<file path="config.mk">
export PLATFORM = asap7
export DESIGN_NAME = ravenoc_route_engine
export DESIGN_NICKNAME = d
export VERILOG_FILES = /design/src/rtl/ravenoc_route_engine.sv
export SDC_FILE = /design/constraint.sdc
export NUM_CORES = 1
export LEC_CHECK = 0
export BUFFER_PORTS_ARGS = -buffer_cell BUFx2_ASAP7_75t_R
export CORE_MARGIN = 1
export CORE_UTILIZATION = 61
export CORNER = BC
export CTS_BUF_LIST = BUFx2_ASAP7_75t_R
export CTS_CLUSTER_DIAMETER = 40
export CTS_CLUSTER_SIZE = 14
export DETAILED_ROUTE_END_ITERATION = 10
export GPL_TIMING_DRIVEN = 0
export MAX_ROUTING_LAYER = M5
export PLACE_DENSITY = 0.88
export SETUP_SLACK_MARGIN = 20.0
export SKIP_CTS_REPAIR_TIMING = 1
export SLEW_MARGIN = 20
export SYNTH_ARGS = -nofsm -noshare
export SYNTH_HDL_FRONTEND = slang
export SYNTH_SLANG_ARGS = --single-unit
</file>
<file path="constraint.sdc">
# times in ps, capacitances in fF
create_clock -name clk -period 670 [get_ports clk]
set_input_delay 201 -clock clk [delete_from_list [all_inputs] [get_ports clk]]
set_output_delay 201 -clock clk [all_outputs]
set_load 2 [all_outputs]
</file>
<file path="src/rtl/ravenoc_route_engine.sv">
// Per-input-port route engine: XY/YX head decode, per-VC wormhole lock, framing/range checks, saturating error count.
// Zero-latency request; state commits only on valid & ready, so backpressure holds the request and the lock state.
module ravenoc_route_engine #(
  parameter int NUM_VC      = 3,
  parameter int X_W         = 2,
  parameter int Y_W         = 2,
  parameter int ROUTER_X_ID = 0,
  parameter int ROUTER_Y_ID = 0,
  parameter int MAX_X       = 3,
  parameter int MAX_Y       = 3,
  parameter int ERR_CNT_W   = 8,
  parameter int VC_W        = (NUM_VC > 1) ? $clog2(NUM_VC) : 1
) (
  input  logic                 clk,
  input  logic                 arst,
  input  logic                 flit_valid_i,
  input  logic                 flit_ready_i,
  input  logic [1:0]           flit_type_i,
  input  logic [VC_W-1:0]      flit_vc_i,
  input  logic [X_W-1:0]       x_dest_i,
  input  logic [Y_W-1:0]       y_dest_i,
  input  logic                 alg_yx_i,
  output logic [4:0]           port_req_o,
  output logic [NUM_VC-1:0]    vc_busy_o,
  output logic                 err_o,
  output logic [ERR_CNT_W-1:0] err_cnt_o,
  input  logic                 err_clr_i
);

  localparam logic [1:0] T_HEAD = 2'd0, T_BODY = 2'd1, T_TAIL = 2'd2, T_HEAD_TAIL = 2'd3;
  localparam logic [2:0] R_N = 3'd0, R_S = 3'd1, R_W = 3'd2, R_E = 3'd3, R_L = 3'd4;
  localparam logic [X_W-1:0] RX = X_W'(ROUTER_X_ID);
  localparam logic [Y_W-1:0] RY = Y_W'(ROUTER_Y_ID);

  logic [NUM_VC-1:0]    busy_q;
  logic [2:0]           route_q [NUM_VC];
  logic [ERR_CNT_W-1:0] cnt_q;

  logic       vc_ok, is_head, dest_ok, cur_busy, fire, err_cond;
  logic [2:0] cur_route, new_route;

  assign vc_ok   = 32'(flit_vc_i) < NUM_VC;
  assign is_head = (flit_type_i == T_HEAD) || (flit_type_i == T_HEAD_TAIL);
  assign dest_ok = (32'(x_dest_i) <= MAX_X) && (32'(y_dest_i) <= MAX_Y);
  assign fire    = flit_valid_i && flit_ready_i;

  always_comb begin
    cur_busy  = 1'b0;
    cur_route = R_N;
    for (int i = 0; i < NUM_VC; i++) begin
      if (vc_ok && flit_vc_i == VC_W'(i)) begin
        cur_busy  = busy_q[i];
        cur_route = route_q[i];
      end
    end
  end

  always_comb begin
    new_route = R_L;
    if (x_dest_i == RX && y_dest_i == RY) new_route = R_L;
    else if (!alg_yx_i) begin
      if (x_dest_i != RX) new_route = (x_dest_i > RX) ? R_S : R_N;
      else                new_route = (y_dest_i < RY) ? R_W : R_E;
    end else begin
      if (y_dest_i != RY) new_route = (y_dest_i > RY) ? R_E : R_W;
      else                new_route = (x_dest_i < RX) ? R_N : R_S;
    end
  end

  // A head arriving on a locked VC is still routed; it is only flagged.
  assign err_cond = !vc_ok || (is_head ? (cur_busy || !dest_ok) : !cur_busy);
  assign err_o    = fire && err_cond;

  always_comb begin
    port_req_o = 5'b0;
    if (flit_valid_i && vc_ok) begin
      if (is_head) begin
        if (dest_ok) port_req_o = 5'b1 << new_route;
      end else if (cur_busy) begin
        port_req_o = 5'b1 << cur_route;
      end
    end
  end

  always_ff @(posedge clk or posedge arst) begin
    if (arst) begin
      busy_q <= '0;
      cnt_q  <= '0;
      for (int i = 0; i < NUM_VC; i++) route_q[i] <= R_N;
    end else begin
      if (fire && vc_ok) begin
        for (int i = 0; i < NUM_VC; i++) begin
          if (flit_vc_i == VC_W'(i)) begin
            if (is_head) begin
              if (dest_ok && flit_type_i == T_HEAD) begin
                busy_q[i]  <= 1'b1;
                route_q[i] <= new_route;
              end else begin
                busy_q[i] <= 1'b0;
              end
            end else if (flit_type_i == T_TAIL && busy_q[i]) begin
              busy_q[i] <= 1'b0;
            end
          end
        end
      end
      if (err_clr_i)                cnt_q <= '0;
      else if (err_o && !(&cnt_q))  cnt_q <= cnt_q + 1'b1;
    end
  end

  assign vc_busy_o = busy_q;
  assign err_cnt_o = cnt_q;

  logic unused_body;
  assign unused_body = (flit_type_i == T_BODY);

endmodule

</file>
==> metrics.cfg, run 1 <==
[layout]
fin_nets = 207
fillCellCount = 154
drive_gt1_frac = 0.3802
final_common_cell = BUFx2
final_cell_mix = BUFx2 (37), INVx1 (24), DFFASRHQNx1 (20), TIEHIx1 (20), OA21x2 (9)
n_antenna_cell = 0
area_growth_pct = 23.83

[die]
ios = 31
start_util = 0.6294
die_x_um = 7.539
core_region_area_um2 = 29.74
chipHeight_um = 7.539
fp-row-count = 20
fp.dieArea_um2 = 56.84

[pwr]
leakage_nw = 11.47
power_mw = 0.09308
peakVddDrop_uv = 2702
cellPowerDensity_mw_per_mm2 = 4015

[setup_path]
r2r_cells = 6
crit_path_max_fanout = 9
crit_end = port_req_o[1]
startpoint_type = primary input
path_class = primary input to primary output
crit_required_ps = 469
rr_startpoint = err_cnt_o[1]$_DFFE_PP0P_
cp-end-kind = primary output
arrival_ps = 374
r2r_end = err_cnt_o[1]$_DFFE_PP0P_
reg2reg_slack_ps = 461
critical_path.startpoint = flit_vc_i[1]

[yosys]
synth_warnings = 1
seq_area_frac_synth = 0.4050
synth_comb_area_leader = compound AO/OA/AOI/OAI gates
synth_compound_area_frac = 0.2609
ys_ff_latch = 20
synthXorXnorAreaFrac = 0.03505
netlist_instances = 139
synthAdderAreaFrac = 0
yosys.cell_types.count = 30
synth_simple_gate_area_frac = 0.2212
syn_area_um2 = 18.72
avgSynthCellArea_um2 = 0.1347

[job]
cap_violations = 0

[clock_tree]
htreeDepth = 1
cts_sinks = 20
clk_latency_ps = 34
cts_made_buffers = 3
cts_buffer_depth = 2
cts_tree = done
root_buffer = BUFx2
path_clk_slew_ps = 26

[sta]
fin_crit_sh = 0.8589
slew_headroom = 0.6207
tightestPinTransition_ps = 121.4
tns_ps = 0
finalCriticalPeriod_ps = 575.5
maxSlewViolCount = 0
setup_viol = 0
finClkSkew_ps = 2.952
finalHoldViolations = 0
max_freq_ghz = 1.738
rsz0062_at_grt = false

[outcome]
status = finished, final reports clean

[grt]
grt_use_total = 0.1035
grt_max_degree = 21
grt-ovfl-total = 0
grt_pass1_wl_um = 609
grt_pass1_vias = 1410

[route]
ant_nets = 0
avgViaCountPerCell = 6.284
dr.first_iter.drc_count = 43
totalWireLength_um = 355
vias = 1458
drtPass1Iterations = 3
wire_per_inst_um = 1.530
drc = 0

[placement]
post-dp-hpwl_um = 285.6
portBuffers = 30
place_congestion = 0.5599

[min_path]
hp-class = flip-flop to flip-flop

[worst max-delay path, cell delays in order]
cell and delay, ps:
BUFx2 19, INVx3 13, NAND2x1 32, OAI22x1 16, OA211x2 33, AO33x2 29, AND2x2 14, BUFx2 14
[cell usage after synthesis]
| cell type | count | share of area |
|---|---|---|
| AND2x2 | 8 | 0.037 |
| AND3x1 | 3 | 0.014 |
| AND3x2 | 1 | 0.0055 |
| AND5x1 | 4 | 0.025 |
| AO21x1 | 8 | 0.037 |
| AO31x2 | 1 | 0.012 |
| AO32x1 | 1 | 0.0062 |
| AO33x2 | 1 | 0.0078 |
| AOI211x1 | 1 | 0.0093 |
| AOI21x1 | 4 | 0.025 |
| BUFx2 | 4 | 0.016 |
| DFFASRHQNx1 | 20 | 0.40 |
| INVx1 | 24 | 0.056 |
| INVx3 | 1 | 0.0039 |
| NAND2x1 | 6 | 0.028 |
| NOR2x1 | 7 | 0.033 |
| NOR3x1 | 1 | 0.0086 |
| OA211x2 | 6 | 0.037 |
| OA21x2 | 9 | 0.049 |
| OA22x2 | 2 | 0.016 |
| OAI21x1 | 6 | 0.037 |
| OAI22x1 | 3 | 0.023 |
| OR2x2 | 3 | 0.014 |
| OR3x1 | 1 | 0.0047 |
| OR4x1 | 6 | 0.033 |
| OR5x1 | 3 | 0.019 |
| TIEHIx1 | 1 | 0.0023 |
| XNOR2x1 | 1 | 0.0093 |
| XNOR2x2 | 2 | 0.017 |
| XOR2x2 | 1 | 0.0086 |
[registers in the layout, indices dropped and copies added (netlist names)]
register	cells
route_q	9
err_cnt_o	8
vc_busy_o	3
[metrics by stage]
| stage | util | setup WS, ps | cells | hold WS, ps | cell area (µm²) |
|---|---|---|---|---|---|
| 6_report | 0.7794 | 94.53 | 232 | 40.05 | 23.18 |
| 5_1_grt | 0.7794 | 89.92 | 232 | 41.25 | 23.18 |
| 3_5_place_dp | 0.7701 | 96.01 | 228 | 40.32 | 22.91 |
| 3_3_place_gp | 0.7701 | 97.34 | 228 | 39.35 | 22.91 |
| 4_1_cts | 0.7794 | 96.21 | 232 | 40.58 | 23.18 |
| 2_1_floorplan | - | 143.8 | 158 | 38.14 | 19.55 |
[layer usage]
metal | wire, µm | global-route usage
M3 | 175 | 0.1650
M6 | 0 | -
M5 | 20 | 0.03304
M2 | 131 | 0.1741
M7 | 0 | -
M4 | 29 | 0.01510
[cells by family (layout without fill, tap and decap cells)]
group / after synthesis / in the layout
other cells: 1 / 20
compound gates: 42 / 42
buf+inv: 29 / 63
xor+xnor: 4 / 4
simple gates: 43 / 43
flops: 20 / 20
[power breakdown]
part / internal (mW) / switching [mW]
Sequential: 0.0372 / 0.00439
Combinational: 0.0150 / 0.0158
Clock: 0.00662 / 0.0140
Total: 0.0589 / 0.0342
[layout make-up]
cell class | instances | area (µm²) | share of cell area
plain buffers | 4 | 0.2916 | 0.01258
tie cells | 20 | 0.8748 | 0.03774
multi-input cells | 89 | 9.681 | 0.4176
well taps | 40 | 1.166 | 0.05031
repair buffers | 30 | 2.187 | 0.09434
flip-flops and latches | 20 | 7.582 | 0.3270
clock buffers | 3 | 0.2187 | 0.009434
inverters | 25 | 1.123 | 0.04843
clock inverters | 1 | 0.05832 | 0.002516
[worst min-delay path by stage]
stage,from,end,slack [ps],depth (start not counted)
floorplan,route_q[6]$_DFFE_PP0P_,route_q[6]$_DFFE_PP0P_,38,1
global placement,route_q[6]$_DFFE_PP0P_,route_q[6]$_DFFE_PP0P_,39,1
detailed placement,route_q[6]$_DFFE_PP0P_,route_q[6]$_DFFE_PP0P_,40,1
CTS,route_q[6]$_DFFE_PP0P_,route_q[6]$_DFFE_PP0P_,41,1
global route,route_q[6]$_DFFE_PP0P_,route_q[6]$_DFFE_PP0P_,41,1
finish,route_q[6]$_DFFE_PP0P_,route_q[6]$_DFFE_PP0P_,40,1
Note: power is estimated with default switching activity, not from simulation.
==> inputs of run 2 (changes only) <==
--- a/config.mk
+++ b/config.mk
@@ -15,7 +15,7 @@
 export DETAILED_ROUTE_END_ITERATION = 10
 export GPL_TIMING_DRIVEN = 0
 export MAX_ROUTING_LAYER = M5
-export PLACE_DENSITY = 0.88
+export PLACE_DENSITY_LB_ADDON = 0.1
 export SETUP_SLACK_MARGIN = 20.0
 export SKIP_CTS_REPAIR_TIMING = 1
 export SLEW_MARGIN = 20
==> metrics.cfg, run 2 (synthesis gave the netlist of run 1 again) <==
[die]
fp-row-count = 20  ; unchanged
start_util = 0.6294  ; unchanged
fp.dieArea_um2 = 56.84  ; unchanged
core_region_area_um2 = 29.74  ; unchanged
chipHeight_um = 7.539  ; unchanged
die_x_um = 7.539  ; unchanged
ios = 31  ; unchanged

[pwr]
swShare = 0.3721  ; was 0.3674
peakVddDrop_uv = 2348  ; was 2702 µV
p_seq_frac = 0.442  ; was 0.447
pwr-share-comb = 0.330  ; was 0.331
leakage_nw = 11.49  ; was 11.47 nW
cellInternalPower_mw = 0.05920  ; was 0.05887 mW
cellPowerDensity_mw_per_mm2 = 4066  ; was 4015 mW/mm²
p_clk_frac = 0.228  ; was 0.222
p_sw_mw = 0.03509  ; was 0.03420 mW

[grt]
grt_busiest_layer = M2  ; unchanged
use_m3 = 0.1574  ; was 0.1650
grt_pass1_vias = 1365  ; was 1410
grt-ovfl-total = 0  ; unchanged
grt_use_total = 0.1005  ; was 0.1035
use_m2 = 0.1761  ; was 0.1741
grt_max_degree = 21  ; unchanged
grt_pass1_wl_um = 591  ; was 609 µm
gr-usage-m4 = 0.02229  ; was 0.01510

[route]
ant_nets = 0  ; unchanged
vias = 1491  ; was 1458
totalWireLength_um = 370  ; was 355 µm
avgViaCountPerCell = 6.427  ; was 6.284
wire_per_inst_um = 1.595  ; was 1.530 µm
drtPass1Iterations = 2  ; was 3
drc = 0  ; unchanged
dr.first_iter.drc_count = 30  ; was 43

[sta]
finalCriticalPeriod_ps = 578.0  ; was 575.5 ps
tightestPinTransition_ps = 119.5  ; was 121.4 ps
finClkSkew_ps = 0.3547  ; was 2.952 ps
finalHoldViolations = 0  ; unchanged
setup_viol = 0  ; unchanged
max_freq_ghz = 1.730  ; was 1.738 GHz
tns_ps = 0  ; unchanged
slew_headroom = 0.6264  ; was 0.6207
rsz0062_at_grt = false  ; unchanged
maxSlewViolCount = 0  ; unchanged
hold-worst-slack_ps = 40.20  ; was 40.05 ps
fin_ws_ps = 91.97  ; was 94.53 ps
fin_crit_sh = 0.8627  ; was 0.8589

[job]
cap_violations = 0  ; unchanged

[clock_tree]
cts_buffer_depth = 2  ; unchanged
clk_latency_ps = 35  ; was 34 ps
root_buffer = BUFx2  ; unchanged
cts_sinks = 20  ; unchanged
cts_made_buffers = 3  ; unchanged
cts_tree = done  ; unchanged
htreeDepth = 1  ; unchanged
path_clk_slew_ps = 26  ; about the same

[placement]
portBuffers = 30  ; unchanged
post-dp-hpwl_um = 299  ; was 285.6 µm
place_congestion = 0.5370  ; was 0.5599
place_ws_ps = 94.10  ; was 96.01 ps

[layout]
largest_reg_flops = 9  ; unchanged
top_register = route_q  ; unchanged
final_common_cell = BUFx2  ; unchanged
area_growth_pct = 23.91  ; was 23.83%
final_cell_mix = BUFx2 (37), INVx1 (24), DFFASRHQNx1 (20), TIEHIx1 (20), OA21x2 (9)  ; unchanged
drive_gt1_frac = 0.3802  ; unchanged
n_antenna_cell = 0  ; unchanged
fin_nets = 207  ; unchanged

[setup_path]
path_class = primary input to primary output  ; unchanged
cp-end-kind = primary output  ; unchanged
crit_path_max_fanout = 9  ; unchanged
arrival_ps = 377  ; was 374 ps
crit_required_ps = 469  ; about the same
startpoint_type = primary input  ; unchanged

[outcome]
status = finished, final reports clean  ; unchanged

[min_path]
hp-class = flip-flop to flip-flop  ; unchanged

## run 2: cell count changes in the layout (fill, tap and decap cells not counted)
cell | before | now
INVx2 | 1 | 0
INVx3 | 1 | 2
## run 2: final timing paths
path | end | from | cells past startpoint | slack [ps]
setup / recovery | port_req_o[1] | flit_vc_i[1] | 8 | 92
hold / removal | route_q[6]$_DFFE_PP0P_ | route_q[6]$_DFFE_PP0P_ | 1 | 40
setup reg to reg | err_cnt_o[1]$_DFFE_PP0P_ | err_cnt_o[1]$_DFFE_PP0P_ | 6 | 462
hold reg to reg | route_q[6]$_DFFE_PP0P_ | route_q[6]$_DFFE_PP0P_ | 1 | 40
max in group asynchronous | route_q[4]$_DFFE_PP0P_ | arst | 2 | 458
min in group asynchronous | err_cnt_o[6]$_DFFE_PP0P_ | arst | 2 | 190
## run 2: layout make-up
| cell class | instances | area [µm²] |
|---|---|---|
| plain buffers | 4 | 0.2916 |
| clock buffers | 3 | 0.2187 |
| clock inverters | 1 | 0.07290 |
| fillers | 157 | 6.546 |
| inverters | 25 | 1.123 |
| multi-input cells | 89 | 9.681 |
| flip-flops and latches | 20 | 7.582 |
| well taps | 40 | 1.166 |
| tie cells | 20 | 0.8748 |
| repair buffers | 30 | 2.187 |
## run 2: per-stage QoR
| stage | power (mW) | std cells | instance area [µm²] | util |
|---|---|---|---|---|
| after detailed placement | 0.07354 | 228 | 22.91 | 0.7701 |
| after global routing | 0.09710 | 232 | 23.20 | 0.7799 |
| final | 0.09431 | 232 | 23.20 | 0.7799 |
| after global placement | 0.07274 | 228 | 22.91 | 0.7701 |
| after CTS | 0.09438 | 232 | 23.20 | 0.7799 |
| after floorplan | 0.06529 | 158 | 19.55 | - |
## run 2: worst max-delay path, stage by stage
cell     delay [ps]
BUFx2            19
INVx3            13
NAND2x1          33
OAI22x1          17
OA211x2          33
AO33x2           29
AND2x2           14
BUFx2            15
## run 2: power by group through the flow
stage	sequential (mW)	clock, mW	combinational, mW
3_5_place_dp	0.0427	0	0.0308
4_1_cts	0.0417	0.0218	0.0310
5_1_grt	0.0419	0.0229	0.0322
2_1_floorplan	0.0422	0	0.0231
6_report	0.0416	0.0215	0.0311
3_3_place_gp	0.0426	0	0.0301
## run 2: routing by layer
metal | up-vias | wire [µm] | share of wire
M7 | - | 0 | 0
M6 | 0 | 0 | 0
M5 | 0 | 14 | 0.038
M4 | 26 | 34 | 0.092
M3 | 99 | 192 | 0.52
M2 | 797 | 129 | 0.35
M1 | 569 | - | -
==> inputs of run 3 (changes only) <==
--- a/config.mk
+++ b/config.mk
@@ -7,7 +7,7 @@
 export LEC_CHECK = 0
 export BUFFER_PORTS_ARGS = -buffer_cell BUFx2_ASAP7_75t_R
 export CORE_MARGIN = 1
-export CORE_UTILIZATION = 61
+export CORE_UTILIZATION = 57
 export CORNER = BC
 export CTS_BUF_LIST = BUFx2_ASAP7_75t_R
 export CTS_CLUSTER_DIAMETER = 40
==> constraint.sdc (replaced) <==
# times in ps, capacitances in fF
create_clock -name clk -period 620 [get_ports clk]
set_input_delay 186 -clock clk [delete_from_list [all_inputs] [get_ports clk]]
set_output_delay 186 -clock clk [all_outputs]
set_load 2 [all_outputs]
==> metrics.cfg, run 3 (synthesis gave the netlist of run 1 again) <==
[outcome]
status = finished, final reports clean  ; unchanged

[setup_path]
r2r_end = err_cnt_o[1]$_DFFE_PP0P_  ; unchanged
rr_startpoint = err_cnt_o[1]$_DFFE_PP0P_  ; unchanged
path_cells = BUFx2 > INVx3 > NAND2x1 > OAI22x1 > OA211x2 > AO33x2 > AND2x2 > BUFx2  ; unchanged
cp-end-kind = primary output  ; unchanged
arrival_ps = 362  ; was 377 ps
path_class = primary input to primary output  ; unchanged
reg2reg_slack_ps = 412  ; was 462 ps
startpoint_type = primary input  ; unchanged
crit_path_top_delay_cell = NAND2x1  ; was OA211x2
r2r_cells = 6  ; unchanged
slowest_delay_ps = 33  ; about the same
crit_path_max_fanout = 9  ; unchanged
critPathMostFrequentCell = BUFx2  ; unchanged
crit_required_ps = 434  ; was 469 ps

[job]
cap_violations = 0  ; unchanged

[sta]
slew_headroom = 0.6265  ; was 0.6264
maxSlewViolCount = 0  ; unchanged
fin_crit_sh = 0.8839
finClkSkew_ps = 2.994  ; was 0.3547 ps
finalHoldViolations = 0  ; unchanged
tns_ps = 0  ; unchanged
tightestPinTransition_ps = 119.5  ; about the same
finalCriticalPeriod_ps = 548.0
max_freq_ghz = 1.825
rsz0062_at_grt = false  ; unchanged
setup_viol = 0  ; unchanged

[pwr]
p_sw_mw = 0.03580  ; was 0.03509 mW
swShare = 0.3619  ; was 0.3721
p_seq_frac = 0.456  ; was 0.442
peakVddDrop_uv = 2762  ; was 2348 µV
p_clk_frac = 0.207  ; was 0.228
cellPowerDensity_mw_per_mm2 = 4278  ; was 4066 mW/mm²
cellInternalPower_mw = 0.06310  ; was 0.05920 mW
leakage_nw = 11.44  ; was 11.49 nW
pwr-share-comb = 0.337  ; was 0.330

[route]
dr.first_iter.drc_count = 11  ; was 30
avgViaCountPerCell = 6.303  ; was 6.427
totalWireLength_um = 369  ; was 370 µm
ant_nets = 0  ; unchanged
wire_per_inst_um = 1.597  ; was 1.595 µm
drc = 0  ; unchanged
drtPass1Iterations = 4  ; was 2
vias = 1456  ; was 1491

[die]
core_region_area_um2 = 30.62  ; was 29.74 µm²
chipHeight_um = 7.730  ; was 7.539 µm
fp-row-count = 20  ; unchanged
start_util = 0.6114  ; was 0.6294
ios = 31  ; unchanged
die_x_um = 7.730  ; was 7.539 µm
fp.dieArea_um2 = 59.75  ; was 56.84 µm²

[grt]
grt_pass1_wl_um = 617  ; was 591 µm
grt_use_total = 0.1046  ; was 0.1005
grt-ovfl-total = 0  ; unchanged
grt_max_degree = 21  ; unchanged
grt_pass1_vias = 1405  ; was 1365

[min_path]
min_from = route_q[6]$_DFFE_PP0P_  ; unchanged
worst_hold_path.num_cells = 1  ; unchanged
hp-class = flip-flop to flip-flop  ; unchanged
worst_hold_path.endpoint = route_q[6]$_DFFE_PP0P_  ; unchanged

[layout]
final_common_cell = BUFx2  ; unchanged
largest_reg_flops = 9  ; unchanged
final_cell_mix = BUFx2 (37), INVx1 (24), DFFASRHQNx1 (20), TIEHIx1 (20), OA21x2 (9)  ; unchanged
drive_gt1_frac = 0.3770  ; was 0.3802
top_register = route_q  ; unchanged
fin_nets = 207  ; unchanged
n_antenna_cell = 0  ; unchanged
stdcell_count = 231  ; was 232
area_growth_pct = 23.52  ; was 23.91%

[placement]
place_congestion = 0.5558  ; was 0.5370
post-dp-hpwl_um = 297.2  ; was 299 µm
placed_cells = 228  ; unchanged
portBuffers = 30  ; unchanged

[clock_tree]
path_clk_slew_ps = 22  ; was 26 ps
root_buffer = BUFx2  ; unchanged
cts_sinks = 20  ; unchanged
cts_made_buffers = 3  ; unchanged
cts_tree = done  ; unchanged
clk_latency_ps = 34  ; was 35 ps
htreeDepth = 1  ; unchanged
cts_buffer_depth = 2  ; unchanged

==> run 3: power groups by stage <==
| stage | clock, mW | combinational [mW] | sequential, mW |
|---|---|---|---|
| after floorplan | 0 | 0.0250 | 0.0456 |
| after global placement | 0 | 0.0327 | 0.0460 |
| after detailed placement | 0 | 0.0331 | 0.0462 |
| after CTS | 0.0208 | 0.0332 | 0.0450 |
| after global routing | 0.0224 | 0.0347 | 0.0453 |
| final | 0.0205 | 0.0333 | 0.0451 |
==> run 3: worst max-delay path, delay by kind of cell <==
| kind | cells | cell delay (ps) |
|---|---|---|
| buffers and inverters | 3 | 47 |
| AND/OR/NAND/NOR | 2 | 47 |
| AO/OA/AOI/OAI | 3 | 79 |
==> run 3: metrics by stage <==
step                setup WS (ps)  area (µm²)  utilization  power [mW]  hold slack (ps)
global route                66.06       23.12       0.7552      0.1023            40.46
finish                      72.01       23.12       0.7552     0.09892            39.26
floorplan                   123.8       19.55            -     0.07056            38.14
global placement            76.87       22.91       0.7481     0.07871            39.15
detailed placement          73.71       22.91       0.7481     0.07928            39.52
CTS                         73.42       23.12       0.7552     0.09907            39.74
==> run 3: routing by layer <==
layer / GRT usage / routed length [µm]
M5: 0.03076 / 15
M4: 0.02593 / 40
M6: - / 0
M7: - / 0
M2: 0.1886 / 140
M3: 0.1502 / 172
==> run 3: worst max-delay path by stage <==
stage,startpoint,endpoint,slack [ps]
floorplan,flit_vc_i[1],port_req_o[1],124
global placement,flit_vc_i[1],port_req_o[1],77
detailed placement,flit_vc_i[1],port_req_o[1],74
CTS,flit_vc_i[1],port_req_o[1],73
global route,flit_vc_i[1],port_req_o[1],66
finish,flit_vc_i[1],port_req_o[1],72
==> run 3: area by class of cell <==
cell class	instances	area [µm²]
Multi-Input combinational cell	89	9.681
Sequential cell	20	7.582
Fill cell	160	7.494
Timing Repair Buffer	30	2.187
Tap cell	40	1.166
Inverter	25	1.123
Tie cell	20	0.8748
Buffer	4	0.2916
Clock buffer	3	0.2187
